[src/rtl/scan_bus_bridge_pkg.sv]
// Shared types and helpers for the scan-command-to-bus bridge.
package scan_bus_bridge_pkg;

  // Response error codes returned to the scan chain.
  typedef enum logic [1:0] {
    ERR_OK      = 2'd0,
    ERR_DECODE  = 2'd1,
    ERR_TIMEOUT = 2'd2,
    ERR_ILLEGAL = 2'd3
  } err_e;

  // Bridge sequencing states.
  typedef enum logic [2:0] {
    ST_IDLE   = 3'd0,
    ST_DECODE = 3'd1,
    ST_REQ    = 3'd2,
    ST_GAP    = 3'd3,
    ST_RESP   = 3'd4
  } state_e;

  // Width of a target select field; never narrower than one bit.
  function automatic int sel_w(input int n);
    return (n < 2) ? 1 : $clog2(n);
  endfunction

endpackage

[src/rtl/scan_addr_decode.sv]
// Splits a global command address into target select, local address and
// a decode-error flag. Purely combinational.
module scan_addr_decode
  import scan_bus_bridge_pkg::*;
#(
  parameter int ADDR_W = 16,
  parameter int TGT_AW = 11,
  parameter int N_TGT  = 4,
  parameter int SEL_W  = sel_w(N_TGT)
) (
  input  logic [ADDR_W-1:0] addr_i,
  output logic [SEL_W-1:0]  sel_o,
  output logic [TGT_AW-1:0] local_addr_o,
  output logic              dec_err_o
);

  localparam logic [SEL_W:0] NTGT_L = (SEL_W + 1)'(N_TGT);

  logic midNonZero;

  assign sel_o        = addr_i[ADDR_W-1 -: SEL_W];
  assign local_addr_o = addr_i[TGT_AW-1:0];

  // OR together the bits between the select field and the local address;
  // any of them set means the address falls in an unmapped hole.
  always_comb begin
    midNonZero = 1'b0;
    for (int i = TGT_AW; i < ADDR_W - SEL_W; i++) begin
      midNonZero = midNonZero | addr_i[i];
    end
  end

  assign dec_err_o = midNonZero | ({1'b0, sel_o} >= NTGT_L);

endmodule

[src/rtl/scan_bus_bridge.sv]
// Scan-command-to-bus bridge: accepts one command per scan load, runs a
// single access, fill-write burst or checksum-read burst on one of N_TGT
// ready-handshaked targets, and returns a response word with error code.
module scan_bus_bridge
  import scan_bus_bridge_pkg::*;
#(
  parameter int DATA_W  = 16,
  parameter int ADDR_W  = 16,
  parameter int N_TGT   = 4,
  parameter int TGT_AW  = 11,
  parameter int BURST_W = 4,
  parameter int TIMEOUT = 255
) (
  input  logic                    clk,
  input  logic                    rst,
  input  logic                    cmd_valid,
  input  logic                    cmd_wen,
  input  logic                    cmd_ren,
  input  logic [ADDR_W-1:0]       cmd_addr,
  input  logic [DATA_W-1:0]       cmd_wdata,
  input  logic [BURST_W-1:0]      cmd_len,
  output logic                    cmd_busy,
  output logic                    cmd_ovf,
  output logic                    rsp_valid,
  output logic [DATA_W-1:0]       rsp_rdata,
  output logic [1:0]              rsp_err,
  output logic [N_TGT-1:0]        tgt_ren,
  output logic [N_TGT-1:0]        tgt_wen,
  output logic [TGT_AW-1:0]       tgt_addr,
  output logic [DATA_W-1:0]       tgt_wdata,
  input  logic [N_TGT*DATA_W-1:0] tgt_rdata,
  input  logic [N_TGT-1:0]        tgt_ready
);

  localparam int SEL_W = sel_w(N_TGT);
  localparam int TO_W  = $clog2(TIMEOUT + 1);
  localparam logic [TO_W-1:0] TO_LAST = TO_W'(TIMEOUT - 1);

  state_e               state_q, state_d;
  logic                 wen_q, wen_d;
  logic                 ren_q, ren_d;
  logic [DATA_W-1:0]    wdata_q, wdata_d;
  logic [BURST_W-1:0]   left_q, left_d;
  logic [SEL_W-1:0]     sel_q, sel_d;
  logic [TGT_AW-1:0]    addr_q, addr_d;
  err_e                 err_q, err_d;
  logic [TO_W-1:0]      to_q, to_d;
  logic [DATA_W-1:0]    sum_q, sum_d;
  logic [DATA_W-1:0]    rdata_q, rdata_d;
  err_e                 rsperr_q, rsperr_d;
  logic                 ovf_q, ovf_d;

  logic [SEL_W-1:0]     decSel;
  logic [TGT_AW-1:0]    decLocal;
  logic                 decErr;
  logic [DATA_W-1:0]    rdataSel;
  logic                 readySel;
  logic [DATA_W-1:0]    beatSum;

  scan_addr_decode #(
    .ADDR_W (ADDR_W),
    .TGT_AW (TGT_AW),
    .N_TGT  (N_TGT),
    .SEL_W  (SEL_W)
  ) u_decode (
    .addr_i       (cmd_addr),
    .sel_o        (decSel),
    .local_addr_o (decLocal),
    .dec_err_o    (decErr)
  );

  // Pick the ready and read data of the captured target only.
  always_comb begin
    rdataSel = '0;
    readySel = 1'b0;
    for (int i = 0; i < N_TGT; i++) begin
      if (sel_q == SEL_W'(i)) begin
        rdataSel = tgt_rdata[i*DATA_W +: DATA_W];
        readySel = tgt_ready[i];
      end
    end
  end

  assign beatSum = sum_q + rdataSel;

  // Next-state logic: command capture, beat sequencing, timeout and checksum.
  always_comb begin
    state_d  = state_q;
    wen_d    = wen_q;
    ren_d    = ren_q;
    wdata_d  = wdata_q;
    left_d   = left_q;
    sel_d    = sel_q;
    addr_d   = addr_q;
    err_d    = err_q;
    to_d     = to_q;
    sum_d    = sum_q;
    rdata_d  = rdata_q;
    rsperr_d = rsperr_q;
    ovf_d    = ovf_q | (cmd_valid & (state_q != ST_IDLE));

    case (state_q)
      ST_IDLE: begin
        if (cmd_valid) begin
          wen_d   = cmd_wen;
          ren_d   = cmd_ren;
          wdata_d = cmd_wdata;
          left_d  = cmd_len;
          sel_d   = decSel;
          addr_d  = decLocal;
          sum_d   = '0;
          if (cmd_wen == cmd_ren) begin
            err_d = ERR_ILLEGAL;
          end else if (decErr) begin
            err_d = ERR_DECODE;
          end else begin
            err_d = ERR_OK;
          end
          state_d = ST_DECODE;
        end
      end

      ST_DECODE: begin
        to_d = '0;
        if (err_q != ERR_OK) begin
          rsperr_d = err_q;
          rdata_d  = '0;
          state_d  = ST_RESP;
        end else begin
          state_d = ST_REQ;
        end
      end

      ST_REQ: begin
        if (readySel) begin
          if (ren_q) begin
            sum_d = beatSum;
          end
          if (left_q == '0) begin
            rsperr_d = ERR_OK;
            rdata_d  = ren_q ? beatSum : '0;
            state_d  = ST_RESP;
          end else begin
            left_d  = left_q - 1'b1;
            addr_d  = addr_q + 1'b1;
            state_d = ST_GAP;
          end
        end else if (to_q == TO_LAST) begin
          rsperr_d = ERR_TIMEOUT;
          rdata_d  = ren_q ? sum_q : '0;
          state_d  = ST_RESP;
        end else begin
          to_d = to_q + 1'b1;
        end
      end

      ST_GAP: begin
        to_d    = '0;
        state_d = ST_REQ;
      end

      ST_RESP: begin
        state_d = ST_IDLE;
      end

      default: begin
        state_d = ST_IDLE;
      end
    endcase
  end

  // State and datapath registers with synchronous reset.
  always_ff @(posedge clk) begin
    if (rst) begin
      state_q  <= ST_IDLE;
      wen_q    <= 1'b0;
      ren_q    <= 1'b0;
      wdata_q  <= '0;
      left_q   <= '0;
      sel_q    <= '0;
      addr_q   <= '0;
      err_q    <= ERR_OK;
      to_q     <= '0;
      sum_q    <= '0;
      rdata_q  <= '0;
      rsperr_q <= ERR_OK;
      ovf_q    <= 1'b0;
    end else begin
      state_q  <= state_d;
      wen_q    <= wen_d;
      ren_q    <= ren_d;
      wdata_q  <= wdata_d;
      left_q   <= left_d;
      sel_q    <= sel_d;
      addr_q   <= addr_d;
      err_q    <= err_d;
      to_q     <= to_d;
      sum_q    <= sum_d;
      rdata_q  <= rdata_d;
      rsperr_q <= rsperr_d;
      ovf_q    <= ovf_d;
    end
  end

  // Strobes are one-hot on the captured target, and only while in REQ.
  always_comb begin
    tgt_wen = '0;
    tgt_ren = '0;
    if (state_q == ST_REQ) begin
      for (int i = 0; i < N_TGT; i++) begin
        if (sel_q == SEL_W'(i)) begin
          tgt_wen[i] = wen_q;
          tgt_ren[i] = ren_q;
        end
      end
    end
  end

  assign tgt_addr  = addr_q;
  assign tgt_wdata = wdata_q;
  assign cmd_busy  = (state_q != ST_IDLE);
  assign cmd_ovf   = ovf_q;
  assign rsp_valid = (state_q == ST_RESP);
  assign rsp_rdata = rdata_q;
  assign rsp_err   = rsperr_q;

endmodule

[config.mk]
export PLATFORM = ihp-sg13g2
export DESIGN_NAME = scan_bus_bridge
export DESIGN_NICKNAME = d
export VERILOG_FILES = /design/src/rtl/scan_bus_bridge_pkg.sv /design/src/rtl/scan_addr_decode.sv /design/src/rtl/scan_bus_bridge.sv
export SDC_FILE = /design/constraint.sdc
export NUM_CORES = 1
export LEC_CHECK = 0
export ABC_AREA = 1
export ABC_CLOCK_PERIOD_IN_PS = 3500
export BUFFER_PORTS_ARGS = -buffer_cell sg13g2_buf_4
export CAP_MARGIN = 20
export CORE_MARGIN = 20
export CORE_UTILIZATION = 45
export DETAILED_ROUTE_END_ITERATION = 8
export GPL_ROUTABILITY_DRIVEN = 0
export PLACE_DENSITY_LB_ADDON = 0.15
export SETUP_SLACK_MARGIN = 0.4
export SLEW_MARGIN = 40
export SYNTH_ARGS = -nofsm -noshare
export SYNTH_HDL_FRONTEND = slang
export SYNTH_SLANG_ARGS = --single-unit
[constraint.sdc]
create_clock -name clk -period 3.5 [get_ports clk]
set_clock_uncertainty 0.05 [all_clocks]
set_input_delay 0.35 -clock clk [delete_from_list [all_inputs] [get_ports clk]]
set_output_delay 0.35 -clock clk [all_outputs]
set_load 0.05 [all_outputs]
# [After elaboration in Yosys (flattened, before gate mapping)]
# Cells that the tools add are included.
[totals] regBits=83 input_bits=109 output_inout_bits=56 wordCells=107
[classes] add_sub_neg=4 n_eq_ne=18 muxes=53 bitwise=4 reduce_logical=15
[ops] cell="$mux W16" count=13
[ops] cell="$pmux W16 S2" count=2
[ops] cell="$mux W11" count=3
[ops] cell="$pmux W11 S2" count=1
[ops] cell="$mux W4" count=5
[ops] cell="$add A16 B16 Y16" count=1
[ops] cell="$mux W8" count=2
[ops] cell="$pmux W8 S2" count=1
[ops] cell="$mux W3" count=5
[ops] cell="$ne A2 B2 Y1 const B" count=7
[ops] cell="$mux W1" count=13
[ops] cell="$pmux W3 S4" count=1
[ops] cell="$reduce_and A4 Y1" count=3
[ops] cell="$add A11 B1 Y11 const B" count=1
[ops] cell="$mux W2" count=5
[ops] cell="$add A8 B1 Y8 const B" count=1
[ops] cell="$eq A8 B8 Y1 const B" count=1
[ops] cell="$pmux W4 S2" count=1
[ops] cell="$reduce_bool A2 Y1" count=4
[ops] cell="$eq A3 B2 Y1 const B" count=2
[ops] cell="$ne A3 B3 Y1 const B" count=2
[ops] cell="$eq A2 B2 Y1 const B" count=2
[ops] cell="$logic_not A4 Y1" count=1
[ops] cell="$pmux W2 S2" count=1
[ops] cell="other kinds (13)" count=16

# [Logic depth before layout (Yosys ltp)]
# Gate-level depths: netlist of the first run.
[depth] depth_word=10 depth_mapped=29 depth_no_buf=28

# [Modules after synthesis]
# Synthesis of the first run repeated with hierarchy kept, for this count alone.
[unflattened] cells_unflattened=700 hier_area_um2=9410.3
[modules_own_cells] module="scan_bus_bridge" instances=1 cells_per_inst=684 area_each_um2=9288.8 seq_area_each_um2=4066.1
[modules_own_cells] module="scan_addr_decode" instances=1 cells_per_inst=16 area_each_um2=121.6 seq_area_each_um2=0.0

# [Worst setup path after synthesis of the first run]
# Ideal clock, no wire load.
[synth_path] path_kind="input to register" from="input tgt_rdata[0]" to="register rdata_q[14] (netlist: rsp_rdata[14])" setup_time_ns=0.126 t_arrival_ns=1.848 required_ns=3.324 path_slack_ns=1.475 path_stages=25 n_path_buf=0 cell_sequence="inv_1 nor3_1 nor2_1 nand2_2 nand2_2 o21ai_1 nand2_2 nand2_2 nand2_2 nand2_2 nand2_2 nand3_1 nand3_1 nand2_2 nand3_1 nand2_2 nand3_1 nand2_2 nand3_1 nand2_2 nand2_1 nand2_1 nand3_1 nand2_1 a21oi_2"
[synth_via] elab_chain_len=9
[synth_lines] item="from (decl)" line="scan_bus_bridge.sv:31" source="input logic [N_TGT*DATA_W-1:0] tgt_rdata,"
[synth_lines] item="$mux W16 (4 in series)" line="scan_bus_bridge.sv:77" source="if (sel_q == SEL_W'(i)) begin"
[synth_lines] item="$add A16 B16 Y16" line="scan_bus_bridge.sv:84" source="assign beatSum = sum_q + rdataSel;"
[synth_lines] item="$mux W16" line="scan_bus_bridge.sv:141" source="rdata_d = ren_q ? beatSum : '0;"
[synth_lines] item="$mux W16" line="scan_bus_bridge.sv:139" source="if (left_q == '0) begin"
[synth_lines] item="$mux W16" line="scan_bus_bridge.sv:135" source="if (readySel) begin"
[synth_lines] item="$pmux W16 S2" line="scan_bus_bridge.sv:102" source="case (state_q)"
[synth_lines] item="to (signal assigned)" line="scan_bus_bridge.sv:199" source="rdata_q <= rdata_d;"
[synth_lines] item="to (decl)" line="scan_bus_bridge.sv:49" source="logic [DATA_W-1:0] rdata_q, rdata_d;"
# Every way passes these cells. The select of a mux whose other input is x is not followed.
# A chain may end at the register's enable or synchronous reset.

==> impl_results.md, run 1 <==
* Tap cells at 0
* Top Family by Delay on Critical Path: simple AND/OR/NAND/NOR gates
* Slew Viols, Final at 0
* Status: finished with violations
* Final core utilization at 65.3%
* GRT Total Usage at 9.23%
* Worst path required time at 3.62 ns
* TritonCTS clock tree: done
* Critical path fanouts, max at 8
* Failing checks: fanout limit
* Synthesized cell area at 9180 um2
* Port bufs at 164
* Core Rows at 37
* Post-CTS Setup Inserts at 0
* WP buf/inv at 6
* First-pass GRT wire length at 35.4 mm
* Most common cell in the netlist: a21oi_1
* Yosys reg bits at 83
* Number of diodes at 0
* Compound-Gate Fraction of Synth Area at 22.8%
* Share of layout cells above drive strength 1 at 21.4%
* Prevailing post-synth register cell: dfrbpq_1
* Fillers at 1050
* Final worst path period need at 2.48 ns
* Overall die area at 33400 um2
* Final hold viol count at 0
* Grt total ovfl at 0
* Antenna-violating nets left at 0
* CP Class: reg -> reg
* Worst-path cell chain: nor2_2 -> nand2_1 -> o21ai_1 -> nor2_2 -> inv_1 -> nand2_1 -> inv_1 -> nor2b_1 -> nor2_1 -> inv_1 -> nor2_1 -> buf_1 -> buf_1 -> buf_1 -> o21ai_1 -> a21oi_1
* Worst Hold Class: in -> reg
* Clock root cell: buf_8
* Mapped Cells at 685
* DR WL/cell at 23.2 um
* Initial antenna violation count at 0
* Synth area leader: dfrbpq_1
* Slowest CP cell: nor2_1
* Mux contribution to synthesized area at 0%
* Worst vdd ir at 8.91 mV
* Number of global-route vias before repair at 5411
* Seq/Total Area, Yosys at 44.3%
* Post-synth cell types at 30
* Reg clk slew, reported paths at 0.03 ns
* Synth Area per Inst at 13.4 um2
* Post-synthesis xor/xnor area fraction at 1.74%
* Final setup TNS at 0 ns
* Core Area at 19900 um2
* Vias per cell at 5.41
* R2R depth at 16
* Area of the multi-input gates at 4340 um2
* P_leak at 521 nW
* DRC violations left at 0
* Metal4 WL at 782 um
* Dpl hpwl at 18.8 mm
* Top post-synthesis cells by area: dfrbpq_1 (44%), a21oi_1 (9.0%), o21ai_1 (8.6%), nand2_1 (7.0%), nor2_1 (5.1%)
* Pins over their fanout limit at 1
* Routed Metal2 length at 12.7 mm
* Height of the die at 183 um
* Via count at 5268
* CP Depth at 16
* Worst Hold Depth at 3
* First-pass DRT Iterations at 4
* RSZ-0062 raised after global routing: no
* Initial core utilization at 46.0%
* Ports at 165
* Final nets at 1072
* Max-Cap Viols at 0
* First DRT Iteration DRCs at 248
* Power Density at 370 nW/um2
* CTS buffer count at 17
* Endpoints failing setup at 0
* Max stage delay on crit path at 0.30 ns
* Crit path DAT at 2.60 ns
* Fin crit share at 71.0%
* Cts hold-fix bufs at 0
* Worst-Margin Slew at 0.370 ns
* Clock Path Buffers at 2
* CP Launch Type: flop
* Total wire length at 22.6 mm
* FF+latch area at 4070 um2
* Synth-to-layout area growth at 41.9%
* Pin count of the biggest net entering global routing at 17
* Post-synth top cells: a21oi_1 (91), nand2_1 (88), o21ai_1 (87)
* Crit. End Element: flop
* Yosys warns at 1
* Worst skew pair latency at 0.30 ns
* Simple-Gate Fraction of Synth Area at 22.7%
* CTS H-Tree Depth at 4
* Wire length on Metal3 at 9.12 mm
* Die X at 183 um
* Top cell type's share of synthesized area at 44.3%
* Post-cts resize count at 0
* Slew headroom at 85.2%
* Clock sink count at 83
* Largest family of logic cells by synthesized area: compound AO/OA/AOI/OAI gates
* Peak Freq at 403 MHz
[kinds of logic after synthesis]
logic type	Yosys count
simple gates	254
flops	83
other cells	1
compound gates	218
buf+inv	118
xor+xnor	11
[worst paths after layout]
kind | from | end | slack, ns
setup / recovery | sel_q[1] | tgt_wdata[12] | 1.02
hold / removal | cmd_wdata[7] | tgt_wdata[7] | 0.17
setup reg to reg | sel_q[1] | tgt_wdata[12] | 1.02
hold reg to reg | cmd_ovf | cmd_ovf | 0.25
[layout by cell type, fill, tap and decap left out, types with 14 or more instances in the layout]
cell,n
a21oi_1,91
a22oi_1,24
nor2b_1,22
nand3_1,19
dfrbpq_1,83
inv_1,96
nand2_2,18
buf_4,164
nand2_1,88
tiehi,83
buf_16,16
o21ai_1,87
buf_1,45
nor2_1,65
nor3_1,14
[power breakdown]
| part | switching [mW] | internal, mW |
|---|---|---|
| Clock | 0.318 | 0.694 |
| Combinational | 1.29 | 0.672 |
| Sequential | 0.136 | 1.70 |
[worst register-to-register path, stage delays in order (launching register included)]
cell and delay, ns:
dfrbpq_1 0.27, nor2_2 0.18, nand2_1 0.08, o21ai_1 0.06
nor2_2 0.10, inv_1 0.12, nand2_1 0.09, inv_1 0.06
nor2b_1 0.04, nor2_1 0.30, inv_1 0.10, nor2_1 0.21
buf_1 0.19, buf_1 0.17, buf_1 0.20, o21ai_1 0.09
a21oi_1 0.07
[flip-flops by register name, summed over array words and instances, names as in the netlist, 2 cells and up]
register,cells
err_q,2
to_q,8
state_q,3
sel_q,2
tgt_wdata,16
sum_q,16
rsp_rdata,16
rsp_err,2
tgt_addr,11
left_q,4
[per-stage QoR]
stage	hold WS (ns)	setup slack, ns	total power, mW	cells	area (um2)
2_1_floorplan	0.228	1.48	3.15	767	9770
3_3_place_gp	0.224	1.13	3.74	944	12200
3_5_place_dp	0.231	1.06	3.80	944	12200
6_report	0.167	1.02	4.81	974	13000
5_1_grt	0.147	0.727	5.08	974	13000
4_1_cts	0.139	1.04	4.84	974	13000
[area by class of cell]
cell class / count / share of cell area, %
sequential: 83 / 31.2
timing repair buffer: 209 / 20.8
clock buffer: 17 / 5.76
inverter: 86 / 3.69
tie: 83 / 4.63
clock inverter: 13 / 0.544
multi-input combinational: 483 / 33.4
[layer usage]
| layer | global-route usage (%) | share of wire, % | vias to the layer above |
|---|---|---|---|
| Metal2 | 24.8 | 56 | 2321 |
| Metal4 | 0 | 3.5 | 4 |
| Metal1 | - | - | 2817 |
| Metal5 | 0 | 0.34 | - |
| Metal3 | 13.5 | 40 | 126 |
Note: power is estimated with default switching activity, not from simulation.
==> run 2: changes to the inputs <==
Settings changed: ABC_CLOCK_PERIOD_IN_PS 3500 to 2500.
Clock period 3.5 ns to 2.5 ns, I/O delays scaled along.
==> impl_results.md, run 2 (synthesis gave the netlist of run 1 again) <==
* Clock sink count at 83
* Overall die area at 33400 um2
* First DRT Iteration DRCs at 277
* Final setup TNS at 0 ns
* Slew headroom at 90.8%
* First element of the critical path: sel_q[1]
* Placed insts at 945
* Worst-Margin Slew at 0.229 ns
* Grt total ovfl at 0
* Core Rows at 37
* DRC violations left at 0
* CP Launch Type: flop
* CTS H-Tree Depth at 4
* Metal4 WL at 1.20 mm
* Via count at 5619
* Clock Path Buffers at 2
* Port bufs at 164
* GR peak layer: Metal2
* Cts hold-fix bufs at 0
* Commonest non-fill, non-tap cells in the layout: buf_4 (166), buf_1 (97), inv_1 (94)
* Reg clk slew, reported paths at 0.03 ns
* Tap cells at 0
* Final core utilization at 68.5%
* First-pass DRT Iterations at 5
* Number of diodes at 0
* Routed Metal2 length at 13.3 mm
* Status: finished with violations
* TritonCTS clock tree: done
* Crit. End Element: flop
* Power Density at 519 nW/um2
* Worst vdd ir at 12.9 mV
* Share of layout cells above drive strength 1 at 23.8%
* Core Area at 19900 um2
* Antenna-violating nets left at 0
* Most common cell after layout, fill and taps aside: buf_4
* Fillers at 995
* Total wire length at 24.1 mm
* CP Class: reg -> reg
* Final nets at 1138
* Ports at 165
* Metal2 usage in global routing at 25.3%
* Final worst path period need at 2.35 ns
* Hold Slack at 0.0579 ns
* Worst skew pair latency at 0.29 ns
* Pin count of the biggest net entering global routing at 17
* Wire length on Metal3 at 9.61 mm
* Vias per cell at 5.40
* Synth-to-layout area growth at 48.9%
* Fin crit share at 93.9%
* Die X at 183 um
* Failing checks: fanout limit
* Number of global-route vias before repair at 5479
* Height of the die at 183 um
* Worst Hold Class: in -> reg
* P_leak at 493 nW
* DR WL/cell at 23.2 um
* Initial core utilization at 46.0%
* Clock root cell: buf_8
* Initial antenna violation count at 0
* Worst path required time at 2.62 ns
* Grt Metal3 use at 13.7%
* Layout Cells excl Fill at 1040
* Metal4 usage at 0.324%
* First-pass GRT wire length at 36.2 mm
* Crit path DAT at 2.46 ns
* Pins over their fanout limit at 1
* Peak Freq at 426 MHz
* Hold_sp: rst
* GRT Total Usage at 9.48%
* Dpl hpwl at 18.9 mm
* RSZ-0062 raised after global routing: yes
* Critical path fanouts, max at 7
* Slew Viols, Final at 0
* Final hold viol count at 0
* Origin of the critical flop-to-flop path: sel_q[1]
* Endpoints failing setup at 0
* CTS buffer count at 17
* Max-Cap Viols at 0
==> run 2: final timing paths <==
kind | to | slack, ns | cells after the start
max | sum_q[2] | 0.15 | 25
min | tgt_addr[5] | 0.06 | 2
max reg2reg | sum_q[2] | 0.15 | 25
min reg2reg | rsp_rdata[0] | 0.26 | 2
==> run 2: metal layers <==
layer	vias up	share of wire, %
Metal5	-	0.087
Metal4	2	5.0
Metal3	190	40
Metal2	2472	55
Metal1	2955	-
==> run 2: where the power goes <==
group,total (mW),switching [mW],internal (mW)
Clock,1.42,0.449,0.972
Sequential,2.57,0.190,2.38
Combinational,3.10,1.95,1.16
==> run 2: critical path, stage by stage (launching register included) <==
cell,delay (ns)
dfrbpq_2,0.24
nor2_2,0.16
nand2_2,0.08
nand2_2,0.06
nor3_2,0.05
o21ai_1,0.10
buf_2,0.11
buf_1,0.07
buf_1,0.06
buf_1,0.06
buf_1,0.07
buf_2,0.08
buf_2,0.07
buf_1,0.06
buf_1,0.07
buf_1,0.07
buf_1,0.07
buf_1,0.06
buf_1,0.07
buf_1,0.07
buf_1,0.07
buf_1,0.08
xor2_1,0.13
buf_1,0.10
nand2_1,0.05
a21oi_1,0.07
==> run 2: timing repair <==
| item | 4_1_cts | 5_1_grt |
|---|---|---|
| setup buffers | 46 | 19 |
| cloned | 0 | 0 |
| endpoints found under the setup margin | 27 | 44 |
| pin swaps | 14 | 19 |
| resized for setup | 18 | 26 |
==> run 2: final cells by class <==
type	count	area, um2	share of cell area (%)
clock buffers	17	749	5.48
repair buffers	275	3250	23.8
tie cells	83	602	4.41
clock inverters	13	70.8	0.518
inverters	86	484	3.55
multi-input cells	483	4440	32.5
flip-flops and latches	83	4070	29.8
==> run 2: metrics by stage <==
stage | instance area, um2 | setup slack [ns] | power (mW)
floorplan | 9770 | 0.525 | 4.40
global placement | 12200 | 0.300 | 5.24
global route | 13700 | 0.00598 | 7.46
CTS | 13400 | 0.382 | 6.90
finish | 13700 | 0.152 | 7.09
detailed placement | 12200 | 0.193 | 5.32
==> run 3: changes to the inputs <==
Settings changed: CELL_PAD_IN_SITES_DETAIL_PLACEMENT set to 1, CELL_PAD_IN_SITES_GLOBAL_PLACEMENT set to 1, CORE_UTILIZATION 45 to 40, HOLD_SLACK_MARGIN set to 0.05.
==> impl_results.md, run 3 (synthesis gave the netlist of run 1 again) <==
* Slowest CP cell: dfrbpq_2
* Endpoints failing setup at 0
* Failing checks: fanout limit
* Clock root cell: buf_8
* Final worst path period need at 2.40 ns
* First-pass DRT Iterations at 5
* Final hold viol count at 0
* P_leak at 505 nW
* Number of diodes at 0
* CP Launch Type: flop
* Worst-path cell chain: nor2_2 -> a22oi_1 -> nand2_2 -> xnor2_1 -> nand2_2 -> nand2_2 -> buf_1 -> buf_1 -> buf_1 -> buf_1 -> buf_1 -> buf_1 -> buf_1 -> buf_1 -> buf_1 -> buf_1 -> buf_1 -> buf_1 -> buf_1 -> a21oi_1 -> o21ai_1 -> a21o_1 -> a21oi_1
* First element of the critical path: sel_q[1]
* Port bufs at 164
* CTS H-Tree Depth at 4
* Via count at 5863
* PnR worst setup slack at 0.105 ns
* Routed Metal2 length at 15.9 mm
* DP Worst Slack at 0.0945 ns
* Placed insts at 949
* Pin count of the biggest net entering global routing at 17
* P_int at 4.54 mW
* Worst-Margin Slew at 0.247 ns
* Origin of the critical flop-to-flop path: sel_q[1]
* Top Family by Delay on Critical Path: buffers and inverters
* Worst skew pair latency at 0.30 ns
* Clock power frac at 19.7%
* Flop pwr share at 35.8%
* Reg clk slew, reported paths at 0.03 ns
* Vias per cell at 5.55
* DR WL/cell at 26.9 um
* Dpl hpwl at 21.6 mm
* Max stage delay on crit path at 0.23 ns
* Peak Freq at 417 MHz
* TritonCTS clock tree: done
* CTS buffer count at 17
* Cell mode on critical path: buf_1
* Synth-to-layout area growth at 51.3%
* Antenna-violating nets left at 0
* Core Rows at 39
* CP Depth at 23
* Fin crit share at 95.8%
* First DRT Iteration DRCs at 310
* Worst Hold Class: in -> reg
* Number of global-route vias before repair at 6016
* Max-Cap Viols at 0
* Most common cell after layout, fill and taps aside: buf_4
* Commonest non-fill, non-tap cells in the layout: buf_4 (168), buf_1 (104), inv_1 (95)
* Height of the die at 191 um
* Worst path required time at 2.62 ns
* CP endpoint: rsp_rdata[3]
* Grt total ovfl at 0
* Wire length on Metal3 at 11.2 mm
* Final core utilization at 62.3%
* Initial antenna violation count at 0
* Ports at 165
* Crit path DAT at 2.52 ns
* Core Area at 22300 um2
* Slew headroom at 90.1%
* RSZ-0062 raised after global routing: yes
* GRT Total Usage at 10.0%
* Total wire length at 28.4 mm
* Layout Cells excl Fill at 1057
* Overall die area at 36700 um2
* R2R depth at 23
* Fillers at 1587
* Tap cells at 0
* Critical R2R Capture: rsp_rdata[3]
* Critical path fanouts, max at 7
* Status: finished with violations
* R2R setup slack at 0.10 ns
* First-pass GRT wire length at 41.6 mm
* Worst vdd ir at 13.9 mV
* DRC violations left at 0
* Clock sink count at 83
* Clock Path Buffers at 2
* Initial core utilization at 41.2%
* Slew Viols, Final at 0
* Pins over their fanout limit at 1
* CP Class: reg -> reg
* Crit. End Element: flop
* P_sw at 2.67 mW
* Power Density at 519 nW/um2
* WP buf/inv at 13
* Share of layout cells above drive strength 1 at 23.7%
* Metal4 WL at 1.28 mm
* Die X at 191 um
* Final nets at 1155
* Power share of the combinational group at 44.4%
* Net Sw Frac at 37.1%
[run 3: cell count changes in the layout (fill, tap and decap cells not counted), sizes merged]
| cell | previous run | this run |
|---|---|---|
| dlygate4sd3 | 0 | 9 |
| buf | 292 | 300 |
[run 3: final cells by class]
| type | instances | area, um2 | share of cell area, % |
|---|---|---|---|
| Sequential cell | 83 | 4070 | 29.3 |
| Tie cell | 83 | 602 | 4.34 |
| Multi-Input combinational cell | 483 | 4440 | 32.0 |
| Inverter | 86 | 486 | 3.50 |
| Clock buffer | 17 | 749 | 5.40 |
| Clock inverter | 13 | 70.8 | 0.509 |
| Timing Repair Buffer | 292 | 3470 | 25.0 |
[run 3: worst min-delay path by stage]
| stage | to | depth (start not counted) | start | slack (ns) |
|---|---|---|---|---|
| 2_1_floorplan | err_q[1] | 2 | err_q[1] | 0.23 |
| 3_3_place_gp | cmd_ovf | 2 | cmd_ovf | 0.23 |
| 3_5_place_dp | cmd_ovf | 2 | cmd_ovf | 0.24 |
| 4_1_cts | tgt_wdata[11] | 3 | cmd_wdata[11] | 0.05 |
| 5_1_grt | tgt_wdata[11] | 3 | cmd_wdata[11] | 0.05 |
| 6_report | tgt_wdata[11] | 3 | cmd_wdata[11] | 0.07 |
[run 3: repair_timing]
item                                   4_1_cts  5_1_grt
endpoints found under the hold margin        9        0
pin swaps                                   11       24
gates resized for setup                     14       35
setup endpoints to repair                   26       47
hold buffers                                 9        0
setup buffers                               40       29
[run 3: per-stage QoR]
stage	power (mW)	hold slack [ns]	area [um2]	setup TNS (ns)
detailed placement	5.40	0.244	12200	0
global route	7.60	0.0536	13900	-0.228
global placement	5.29	0.234	12200	0
floorplan	4.40	0.228	9770	0
CTS	6.95	0.0501	13500	0
finish	7.21	0.0726	13900	0
[run 3: per-layer routing]
| metal | GRT usage, % | vias up | share of wire [%] |
|---|---|---|---|
| Metal3 | 14.4 | 155 | 39 |
| Metal1 | - | 2991 | - |
| Metal5 | 0 | - | 0 |
| Metal4 | 0.529 | 0 | 4.5 |
| Metal2 | 26.8 | 2717 | 56 |
[run 3: power by group through the flow]
stage	combinational [mW]	clock [mW]	sequential, mW
2_1_floorplan	1.46	0	2.95
3_3_place_gp	2.71	0	2.58
3_5_place_dp	2.80	0	2.59
4_1_cts	2.92	1.45	2.58
5_1_grt	3.48	1.50	2.61
6_report	3.20	1.42	2.58
[run 3: worst register-to-register path: cells and delay by family (launching register included)]
family	cells	stage delay, ns
and+or+nand+nor	4	0.37
DFF	1	0.23
xor gates and xnor gates	1	0.12
buffers and inverters	13	0.94
AOI/OAI and AO/OA	5	0.57
